File: config.mk
export PLATFORM = asap7
export DESIGN_NAME = restoring_divider
export DESIGN_NICKNAME = d
export VERILOG_FILES = /design/src/rtl/arith_pkg.sv /design/src/rtl/divider_controller.sv /design/src/rtl/restoring_divider.sv
export SDC_FILE = /design/constraint.sdc
export NUM_CORES = 1
export LEC_CHECK = 0
export BUFFER_PORTS_ARGS = -buffer_cell BUFx4_ASAP7_75t_R
export CAP_MARGIN = 25
export CELL_PAD_IN_SITES_DETAIL_PLACEMENT = 1
export CELL_PAD_IN_SITES_GLOBAL_PLACEMENT = 1
export CORE_AREA = 1 1 14.9 17.9
export CORNER = BC
export CTS_BUF_LIST = BUFx4_ASAP7_75t_R BUFx8_ASAP7_75t_R BUFx16f_ASAP7_75t_R
export DETAILED_ROUTE_END_ITERATION = 10
export DIE_AREA = 0 0 15.9 18.9
export GPL_TIMING_DRIVEN = 0
export PLACE_DENSITY = 0.87
export SYNTH_ARGS = -nofsm -noshare
export SYNTH_HDL_FRONTEND = slang
export SYNTH_SLANG_ARGS = --single-unit
export TNS_END_PERCENT = 30
File: constraint.sdc
# times in ps, capacitances in fF
create_clock -name clk -period 270 [get_ports clk]
set_input_delay 13.5 -clock clk [delete_from_list [all_inputs] [get_ports clk]]
set_output_delay 13.5 -clock clk [all_outputs]
set_load 1 [all_outputs]
File: src/rtl/arith_pkg.sv
// Shared arithmetic-datapath definitions: divider FSM states, default width
// and the width of the iteration counter.
package arith_pkg;

  localparam int DIV_WIDTH = 16;

  typedef enum logic [2:0] {
    ST_IDLE = 3'd0,
    ST_LDM  = 3'd1,
    ST_PREP = 3'd2,
    ST_ITER = 3'd3,
    ST_FIX  = 3'd4,
    ST_DONE = 3'd5
  } div_state_t;

  // The counter must hold the value WIDTH itself, hence one extra bit.
  function automatic int div_cnt_width(input int width);
    return $clog2(width) + 1;
  endfunction

endpackage

File: src/rtl/divider_controller.sv
// Sequencing FSM for the restoring divider: turns start/zero/count status
// into one-cycle datapath strobes and drives busy/done.
module divider_controller
  import arith_pkg::*;
(
  input  logic clk,
  input  logic clr_n,
  input  logic start,
  input  logic div_zero,
  input  logic count_last,
  output logic load_op,
  output logic load_divisor,
  output logic prep,
  output logic step,
  output logic fix,
  output logic busy,
  output logic done
);

  div_state_t state_reg;
  div_state_t state_next;

  // State register; reset returns to IDLE from anywhere.
  always_ff @(posedge clk) begin
    if (!clr_n) begin
      state_reg <= ST_IDLE;
    end else begin
      state_reg <= state_next;
    end
  end

  // Next-state logic; a zero divisor bypasses the iteration and sign fix.
  always_comb begin
    state_next = state_reg;
    case (state_reg)
      ST_IDLE: if (start) state_next = ST_LDM;
      ST_LDM:  state_next = ST_PREP;
      ST_PREP: state_next = div_zero ? ST_DONE : ST_ITER;
      ST_ITER: if (count_last) state_next = ST_FIX;
      ST_FIX:  state_next = ST_DONE;
      ST_DONE: state_next = ST_IDLE;
      default: state_next = ST_IDLE;
    endcase
  end

  assign load_op      = (state_reg == ST_IDLE) && start;
  assign load_divisor = (state_reg == ST_LDM);
  assign prep         = (state_reg == ST_PREP);
  assign step         = (state_reg == ST_ITER);
  assign fix          = (state_reg == ST_FIX);
  assign done         = (state_reg == ST_DONE);
  assign busy         = (state_reg != ST_IDLE);

endmodule

File: src/rtl/restoring_divider.sv
// Sequential restoring divider, signed or unsigned, one quotient bit per
// cycle. Dividend then divisor arrive on data_in in consecutive cycles;
// results are held until the next operation overwrites them.
module restoring_divider
  import arith_pkg::*;
#(
  parameter int WIDTH = DIV_WIDTH
) (
  input  logic             clk,
  input  logic             clr_n,
  input  logic             start,
  input  logic             signed_op,
  input  logic [WIDTH-1:0] data_in,
  output logic             busy,
  output logic             done,
  output logic             div_by_zero,
  output logic [WIDTH-1:0] quotient,
  output logic [WIDTH-1:0] remainder
);

  localparam int CNT_W = div_cnt_width(WIDTH);

  logic [WIDTH:0]   a_reg;
  logic [WIDTH-1:0] q_reg;
  logic [WIDTH-1:0] m_reg;
  logic [CNT_W-1:0] cnt_reg;
  logic             signed_reg;
  logic             q_neg_reg;
  logic             r_neg_reg;
  logic [WIDTH-1:0] quot_reg;
  logic [WIDTH-1:0] rem_reg;
  logic             dbz_reg;

  logic             load_op;
  logic             load_divisor;
  logic             prep;
  logic             step;
  logic             fix;
  logic             div_zero;
  logic             count_last;
  logic             dividend_neg;
  logic             divisor_neg;
  logic [WIDTH+1:0] a_shift;
  logic [WIDTH+1:0] diff;

  divider_controller u_ctrl (
    .clk          (clk),
    .clr_n        (clr_n),
    .start        (start),
    .div_zero     (div_zero),
    .count_last   (count_last),
    .load_op      (load_op),
    .load_divisor (load_divisor),
    .prep         (prep),
    .step         (step),
    .fix          (fix),
    .busy         (busy),
    .done         (done)
  );

  // Operand signs only matter in signed mode; in unsigned mode the MSB is data.
  assign dividend_neg = signed_reg && q_reg[WIDTH-1];
  assign divisor_neg  = signed_reg && m_reg[WIDTH-1];
  assign div_zero     = (m_reg == '0);
  assign count_last   = (cnt_reg == CNT_W'(1));

  // Shifted partial remainder and trial subtraction; two guard bits keep the
  // sign of the difference exact even when A reaches its widest value.
  assign a_shift = {a_reg, q_reg[WIDTH-1]};
  assign diff    = a_shift - {2'b00, m_reg};

  // Operand capture, magnitude preparation and the restoring iteration.
  always_ff @(posedge clk) begin
    if (!clr_n) begin
      a_reg      <= '0;
      q_reg      <= '0;
      m_reg      <= '0;
      cnt_reg    <= '0;
      signed_reg <= 1'b0;
      q_neg_reg  <= 1'b0;
      r_neg_reg  <= 1'b0;
    end else begin
      if (load_op) begin
        q_reg      <= data_in;
        signed_reg <= signed_op;
      end
      if (load_divisor) begin
        m_reg <= data_in;
      end
      if (prep && !div_zero) begin
        a_reg     <= '0;
        q_reg     <= dividend_neg ? -q_reg : q_reg;
        m_reg     <= divisor_neg ? -m_reg : m_reg;
        cnt_reg   <= CNT_W'(WIDTH);
        q_neg_reg <= dividend_neg ^ divisor_neg;
        r_neg_reg <= dividend_neg;
      end
      if (step) begin
        // Negative difference: keep the shifted A (restore), quotient bit 0.
        a_reg   <= diff[WIDTH+1] ? a_shift[WIDTH:0] : diff[WIDTH:0];
        q_reg   <= {q_reg[WIDTH-2:0], ~diff[WIDTH+1]};
        cnt_reg <= cnt_reg - CNT_W'(1);
      end
    end
  end

  // Visible results: written only by the sign fix or the zero-divisor path,
  // so a partially computed value never reaches the outputs.
  always_ff @(posedge clk) begin
    if (!clr_n) begin
      quot_reg <= '0;
      rem_reg  <= '0;
      dbz_reg  <= 1'b0;
    end else begin
      if (load_op) begin
        dbz_reg <= 1'b0;
      end
      if (prep && div_zero) begin
        quot_reg <= '1;
        rem_reg  <= q_reg;
        dbz_reg  <= 1'b1;
      end
      if (fix) begin
        quot_reg <= q_neg_reg ? -q_reg : q_reg;
        rem_reg  <= r_neg_reg ? -a_reg[WIDTH-1:0] : a_reg[WIDTH-1:0];
      end
    end
  end

  assign quotient    = quot_reg;
  assign remainder   = rem_reg;
  assign div_by_zero = dbz_reg;

endmodule

==> impl_results.md, run 1 <==
- Status: complete, but fails checks
- Yosys warns: 1
- Main combinational cell family by area after synthesis: compound AO/OA/AOI/OAI gates
- Placeable Area: 231 um^2
- RR Endpoint: q_reg[7]
- Ant diodes: 0
- Mapped Cells: 848
- Post-synthesis cell type count: 43
- CP arrival: 333 ps
- Pre-CTS setup slack: -37.0 ps
- Max-cap viol count: 0
- Gpl congestion: 0.585
- Syn-to-layout area delta: 18.7%
- Hold Crit Endpoint: m_reg[14]
- Final Net Count: 980
- Hold Crit Start: clr_n
- CTS H-Tree Depth: 3
- Post-route ant nets: 0
- Gr ovfl total: 0
- Largest stage delay on the critical path: about 53 ps
- Sequential area share after synthesis: 0.271
- CP endpoint kind: register
- Worst slew margin: 0.790
- CTS tree: done
- Commonest non-fill, non-tap cell in the layout: INVx1
- Clock skew: 3.54 ps
- Worst Max-Slew Pin Slew: 67.2 ps
- Setup-failing EPs final: 60
- Average via count per standard cell: 7.81
- Final Instance Area: about 120 um^2
- DP HPWL: 2110 um
- Wire per inst: 2.67 um
- Vias in the first global route: 7846
- Final Worst Setup Slack: -20.2 ps
- Crit start category: register
- Synth top area share: 0.271
- Crit-path cells: AND3x4 > AND5x2 > AND3x4 > AND4x2 > AO21x2 > OR3x2 > AND3x4 > BUFx12f > OR4x1 > AND3x1
- Adder-cell share of the synthesized area: 0.0112
- Die area: 301 um^2
- All-layer global routing usage: 0.117
- Kind of cell adding the most delay to the critical path: simple AND/OR/NAND/NOR gates
- Port Buffers: 53
- Fmax: around 3400 MHz
- Most used DFF post-synth: DFFHQNx1
- Initial drt markers: 233
- Cells on worst reg2reg path: 10
- Die Y: 18.9 um
- Req. time, crit path: 313 ps
- RSZ-0062 raised after global routing: yes
- Vias: 8494
- CTS sink count: 93
- Most frequent cells in the layout: 101 x INVx1, 89 x DFFHQNx1, 76 x AO21x1
- R2R Setup Slk: -20 ps
- Leakage power: 0.0890 uW
- Worst vdd ir: 6860 uV
- Cell area after synthesis: roughly 100 um^2
- Syn Area/Cell: 0.118 um^2
- Mapped Nets: 869
- RR Startpoint: m_reg[0]
- Core Rows: 62
- Critical path peak fanout: 6
- Slowest cell on the critical path: DFFHQNx2
- Root Buffer: BUFx4
- Largest register FFs: 17
- Violated checks: setup timing
- Clk Latency, worst-skew pair: just over 50 ps
- Fin. Hold Viols: 0
- DRT Wirelength: approximately 2900 um
- Worst path bufs/invs: 1
- CTS buffer count: 9
- WS Path Type: register to register
- Layout cell share with drive strength beyond 1: 0.471
- Asr flop ratio synth: 0
- Power per cell area: ~25000 nW/um^2
- Area leader, netlist: DFFHQNx1
- Fin Setup TNS: -600 ps
- Cells on Worst Hold Path: 3
- Max Slew Vio Count: 0
- DRC Markers: 0
- Compound-Gate Fraction of Synth Area: 0.288
- Tmin final: 290 ps
- Hold_ws: 2.94 ps
- Most numerous cell on the critical path: AND3x4
- IO Pins: 55
- Worst-path clk slew: approximately 22 ps
- Starting Density: 0.432
- Largest net degree at the start of global routing: 15
- Clock Path Buffers: 2
- First-pass GRT wire length: between 4000 and 5000 um
- Die width: 15.9 um
- Hold Path Class: input pin to register
- Flops & latches, synth: 93
- XOR/XNOR Fraction of Synth Area: 0.0981
- Synth area leaders: DFFHQNx1 27%, XNOR2x2 8.3%, OA211x2 7.1%
- Final worst-path cycle share: 1.07
- Worst Setup SP: m_reg[0]
- Simple-Gate Fraction of Synth Area: 0.227
- Placed inst area: 110 um^2
- First drt pass iteration count: 4
==> Yosys cell counts (2+ instances only) <==
master and instances:
INVx1 102, DFFHQNx1 93, AO21x1 77, AND3x1 62, OA211x2 61, NAND2x1 60
BUFx2 58, AND2x2 55, XNOR2x2 52, OA21x2 49, AO32x1 24, OAI21x1 24
OR3x1 21, NOR2x1 13, AO22x1 10, AND4x1 8, AO221x1 8, XOR2x2 8
AND5x1 7, AOI21x1 7, MAJx2 7, BUFx3 6, BUFx6f 6, OR3x4 5
NAND3x1 4, OR4x1 3, AND4x2 2
==> how the worst max path moves through the flow <==
stage | end | slack [ps] | cells past startpoint
after floorplan | a_reg[15] | -12 | 12
after global placement | q_reg[0] | -37 | 12
after detailed placement | q_reg[0] | -37 | 12
after CTS | a_reg[2] | -19 | 12
after global routing | a_reg[6] | -24 | 12
final | q_reg[7] | -20 | 10
==> routing by layer <==
| layer | vias to the layer above | GRT usage | routed length [um] |
|---|---|---|---|
| M7 | - | 0 | 0 |
| M6 | 0 | 0 | 0 |
| M5 | 0 | 0.0330 | 83 |
| M4 | 62 | 0.0181 | 236 |
| M3 | 510 | 0.270 | 1620 |
| M2 | 4772 | 0.239 | 965 |
| M1 | 3150 | - | - |
==> where the power goes <==
group          switching, uW  total (uW)  internal, uW
registers               55.8         706           651
logic                    839        1820           980
clock network            187         385           198
==> through the flow <==
step,power (uW),std cells,util
2_1_floorplan,2070,848,-
3_3_place_gp,2270,1025,0.474
3_5_place_dp,2290,1025,0.474
4_1_cts,2850,1084,0.508
5_1_grt,2980,1088,0.513
6_report,2910,1088,0.513
==> kinds of logic (layout without fill, tap and decap cells) <==
| group | after synthesis | after routing |
|---|---|---|
| buffers and inverters | 175 | 290 |
| flip-flops | 93 | 93 |
| AO/OA/AOI/OAI | 266 | 267 |
| AND/OR/NAND/NOR | 245 | 245 |
| XOR/XNOR | 61 | 61 |
| adder cells (fa/ha/maj) | 8 | 8 |
==> what timing repair did <==
| action | CTS | global route |
|---|---|---|
| endpoints found under the setup margin | 82 | 73 |
| cloned | 6 | 0 |
| hold buffers | 15 | 0 |
| setup buffers | 22 | 4 |
| gates resized for setup | 43 | 11 |
| pin swaps | 12 | 15 |
| endpoints found under the hold margin | 15 | 0 |
==> final cells by class <==
| class | count | area, um^2 |
|---|---|---|
| clock buffer | 15 | 2.11 |
| sequential | 93 | 27.2 |
| clock inverter | 1 | 0.0583 |
| multi-input combinational | 581 | 64.2 |
| tap | 124 | 3.62 |
| inverter | 102 | 4.49 |
| buffer | 73 | 7.39 |
| timing repair buffer | 99 | 9.58 |
| fill | 1596 | 113 |
==> tightest hold or removal path: cells and delay by family <==
| kind | cells | cell delay [ps] |
|---|---|---|
| and+or+nand+nor | 1 | 20 |
| buffers and inverters | 1 | 18 |
| AOI/OAI and AO/OA | 1 | 13 |
Power figures use the tool's default switching activity.
==> inputs of run 2 (changes only) <==
Settings changed: SKIP_LAST_GASP set to 1.
==> impl_results.md, run 2 (synthesis results as in run 1) <==
- Worst slew margin: 0.790
- CP arrival: 335 ps
- Clk Latency, worst-skew pair: 51 ps
- M3 usage: 0.271
- Port Buffers: between 50 and 60
- Commonest non-fill, non-tap cell in the layout: INVx1
- Multi-input gate area: 63.9 um^2
- Violated checks: setup timing
- Starting Density: 0.432
- CTS sink count: 93
- DRT Wirelength: 2880 um
- WS Path Type: register to register
- Fin. Hold Viols: 0
- Reg area: approximately 27 um^2
- Die width: 15.9 um
- Die area: 301 um^2
- CTS H-Tree Depth: 3
- First drt pass iteration count: 4
- Status: complete, but fails checks
- Root Buffer: BUFx4
- Setup-failing EPs final: between 60 and 70
- RSZ-0062 raised after global routing: yes
- Final Non-Filler Cells: 1087
- Placeable Area: 231 um^2
- Fmax: 3420 MHz
- Largest net degree at the start of global routing: 15
- Max Slew Vio Count: 0
- GRT busiest layer: M3
- DRC Markers: 0
- Final Net Count: 979
- CP endpoint kind: register
- Gpl congestion: about 0.59
- Design Power: 2880 uW
- Critical path peak fanout: 6
- All-layer global routing usage: 0.117
- Pre-CTS setup slack: -37.0 ps
- Req. time, crit path: 312 ps
- Final Worst Setup Slack: -22.2 ps
- Clock skew: 3.43 ps
- Vias: 8349
- IO Pins: between 50 and 60
- Gr ovfl total: 0
- Vias in the first global route: 7844
- Initial drt markers: 220
- Grt M2 use: 0.238
- Wire per inst: 2.65 um
- Average via count per standard cell: 7.68
- Filler cells: 1591
- Power per cell area: 24500 nW/um^2
- Die Y: 18.9 um
- Hold Path Class: input pin to register
- Final worst-path cycle share: 1.08
- CTS buffer count: 9
- Most frequent cells in the layout: 100 x INVx1, 90 x DFFHQNx1, 76 x AO21x1
- Largest register FFs: 17
- DP HPWL: 2110 um
- M4 usage: 0.0196
- Worst-path clk slew: 21 ps
- Core Rows: 62
- CTS tree: done
- Crit start category: register
- Max-cap viol count: 0
- Clock Path Buffers: 2
- Post-route ant nets: 0
- Layout cell share with drive strength beyond 1: 0.467
- Tmin final: 292 ps
- Leakage power: 0.0880 uW
- Dpl cells: 1025
- Worst vdd ir: a little under 7000 uV
- Worst Max-Slew Pin Slew: 67.1 ps
- First-pass GRT wire length: 4330 um
- Ant diodes: 0
- Syn-to-layout area delta: 17.9%
[run 2: changes by cell type in the layout (fill, tap and decap cells not counted), sizes merged]
cell,delta
BUF,-1
[run 2: where the power goes]
group          leakage, uW  internal (uW)  switching [uW]  total (uW)
clock network      0.00183            197             187         384
logic               0.0708            963             830        1790
registers           0.0154            651            55.3         706
[run 2: final timing paths]
check / startpoint / endpoint / slack (ps) / depth (start not counted)
worst min-delay path: clr_n / m_reg[14] / 3 / 3
worst min register to register: quotient[3] / quotient[3] / 46 / 2
worst max register to register: m_reg[0] / q_reg[7] / -22 / 10
worst max-delay path: m_reg[0] / q_reg[7] / -22 / 10
[run 2: repair_timing]
item	4_1_cts	5_1_grt
gates cloned	6	0
resized for setup	27	13
pin swaps	8	13
setup endpoints to repair	82	78
endpoints found under the hold margin	15	0
hold buffers	15	0
setup buffers	22	3
[run 2: layout make-up]
class / count / share of cell area
Multi-Input combinational cell: 581 / 0.542
Tap cell: 124 / 0.0307
Clock buffer: 15 / 0.0179
Buffer: 73 / 0.0600
Inverter: 102 / 0.0382
Clock inverter: 1 / 0.000495
Sequential cell: 93 / 0.231
Timing Repair Buffer: 98 / 0.0802
[run 2: stage by stage]
| step | hold slack (ps) | area [um^2] | TNS [ps] | util |
|---|---|---|---|---|
| 2_1_floorplan | 24.6 | 101 | -155 | - |
| 3_3_place_gp | 42.4 | 110 | -1754 | 0.474 |
| 3_5_place_dp | 42.4 | 110 | -1826 | 0.474 |
| 4_1_cts | 0.162 | 117 | -577 | 0.505 |
| 5_1_grt | 0.109 | 118 | -854 | 0.509 |
| 6_report | 2.70 | 118 | -679 | 0.509 |
[run 2: worst max-delay path, stage by stage (launching register included)]
cell and delay, ps:
DFFHQNx2 53, AND3x4 26, AND5x2 29, AND3x4 22
AND4x2 34, AO21x2 23, OR3x2 17, AND3x4 28
BUFx12f 16, OR4x1 12, AND3x1 18
[run 2: per-layer routing]
layer	share of wire	wire (um)
M7	0	0
M6	0	0
M5	0.029	83
M4	0.083	239
M3	0.56	1600
M2	0.33	957
==> inputs of run 3 (changes only) <==
Settings changed: SETUP_SLACK_MARGIN set to 5.0.
==> impl_results.md, run 3 (synthesis results as in run 1) <==
- CP endpoint kind: register
- Post-route ant nets: 0
- Commonest non-fill, non-tap cell in the layout: INVx1
- Fmax: about 3500 MHz
- Filler cells: between 1500 and 2000
- Die width: approximately 16 um
- Worst Max-Slew Pin Slew: 67.2 ps
- Fin. Hold Viols: 0
- Net Sw Frac: 0.377
- Gpl congestion: 0.592
- WS Path Type: register to register
- Placeable Area: 231 um^2
- All-layer global routing usage: 0.114
- CTS tree: done
- RR Startpoint: m_reg[0]
- CP arrival: 332 ps
- Crit start category: register
- Multi-input gate area: approximately 64 um^2
- Status: complete, but fails checks
- CTS H-Tree Depth: 3
- Starting Density: 0.432
- Cells on worst reg2reg path: 12
- Gate power share: 0.633
- Clock Path Buffers: 2
- Final Worst Setup Slack: -18.2 ps
- First-pass GRT wire length: 4210 um
- Gr ovfl total: 0
- Largest register FFs: 17
- DRC Markers: 0
- Clock skew: 3.81 ps
- DP HPWL: 2100 um
- Final Net Count: 986
- Clk Latency, worst-skew pair: between 50 and 60 ps
- Core Rows: just over 60
- Violated checks: setup timing
- Vias in the first global route: approximately 7600
- Net Switching: 1060 uW
- Leakage power: 0.0884 uW
- Root Buffer: BUFx4
- R2R Setup Slk: -18 ps
- RSZ-0062 raised after global routing: yes
- Average via count per standard cell: between 7 and 8
- Initial drt markers: 255
- Largest net degree at the start of global routing: 15
- Die Y: 18.9 um
- Clock power share: 0.116
- Reg area: 27.2 um^2
- Wire per inst: 2.60 um
- RR Endpoint: q_reg[0]
- Power per cell area: 23900 nW/um^2
- Tmin final: 288 ps
- Vias: 8366
- IO Pins: 55
- Worst-path clk slew: 22 ps
- Hold Path Class: input pin to register
- Cells on Worst Hold Path: 4
- Max-cap viol count: 0
- Layout cell share with drive strength beyond 1: 0.473
- Setup-failing EPs final: 60
- Placed inst area: 110 um^2
- Die area: about 300 um^2
- Final worst-path cycle share: 1.07
- Ant diodes: 0
- DR WL M4: approximately 230 um
- DR WL M3: 1570 um
- Pre-CTS setup slack: -37.7 ps
- Port Buffers: between 50 and 60
- Seq pwr share: 0.250
- Worst vdd ir: 5530 uV
- Req. time, crit path: roughly 310 ps
- Final Instance Area: between 100 and 150 um^2
- Most frequent cells in the layout: 100 x INVx1, 90 x DFFHQNx1, 76 x AO21x1
- Power Internal: 1760 uW
- Syn-to-layout area delta: 18.1%
- CTS buffer count: 9
- Hold Crit Start: data_in[7]
- Hold Crit Endpoint: m_reg[7]
- M2 WL: around 960 um
- DRT Wirelength: 2840 um
- First drt pass iteration count: 4
- Worst slew margin: 0.790
- Max Slew Vio Count: 0
- CTS sink count: 93
- Critical path peak fanout: 7
==> run 3: final cells by class <==
| class | instances | area share |
|---|---|---|
| multi-input cells | 580 | 0.540 |
| flip-flops and latches | 93 | 0.230 |
| repair buffers | 107 | 0.0867 |
| plain buffers | 72 | 0.0591 |
| inverters | 102 | 0.0382 |
| well taps | 124 | 0.0306 |
| clock buffers | 13 | 0.0131 |
| clock inverters | 3 | 0.00185 |
==> run 3: how the worst max path moves through the flow <==
stage	start	slack (ps)	cells after the start	endpoint
4_1_cts	m_reg[0]	-18	12	q_reg[0]
5_1_grt	m_reg[0]	-23	12	q_reg[0]
2_1_floorplan	m_reg[0]	-12	12	a_reg[15]
3_3_place_gp	m_reg[0]	-38	12	q_reg[0]
3_5_place_dp	m_reg[0]	-38	12	a_reg[15]
6_report	m_reg[0]	-18	12	q_reg[0]
==> run 3: power by group through the flow <==
stage | registers, uW | logic [uW] | clock network (uW)
global route | 710 | 1830 | 344
detailed placement | 728 | 1560 | 0
CTS | 706 | 1720 | 328
finish | 706 | 1790 | 328
global placement | 727 | 1550 | 0
floorplan | 720 | 1350 | 0
==> run 3: layer usage <==
metal,track usage,share of wire
M7,0,0
M4,0.0193,0.082
M3,0.264,0.55
M5,0.0262,0.028
M6,0,0
M2,0.235,0.34
==> run 3: critical path: stages (launching register included) <==
cell,delay (ps)
DFFHQNx2,53
INVx3,8
AND2x4,14
FAx1,19
MAJx2,25
OA211x2,22
NOR2x1,12
OA21x2,24
AO21x2,26
NAND2x2,19
BUFx6f,18
AO221x1,21
AND2x2,15
==> run 3: per-stage QoR <==
step	hold slack [ps]	power (uW)	utilization	instances	TNS [ps]
2_1_floorplan	24.6	2070	-	848	-162
6_report	5.39	2820	0.510	1094	-508
3_3_place_gp	42.4	2270	0.475	1025	-1854
3_5_place_dp	42.5	2290	0.475	1025	-1869
4_1_cts	0.847	2760	0.503	1084	-619
5_1_grt	3.37	2890	0.510	1094	-670
==> run 3: timing repair <==
action,in CTS,in global routing
hold buffers,15,1
endpoints found under the hold margin,15,1
gates cloned,5,2
setup endpoints to repair,84,85
pin swaps,8,14
setup buffers,23,8
resized for setup,26,16
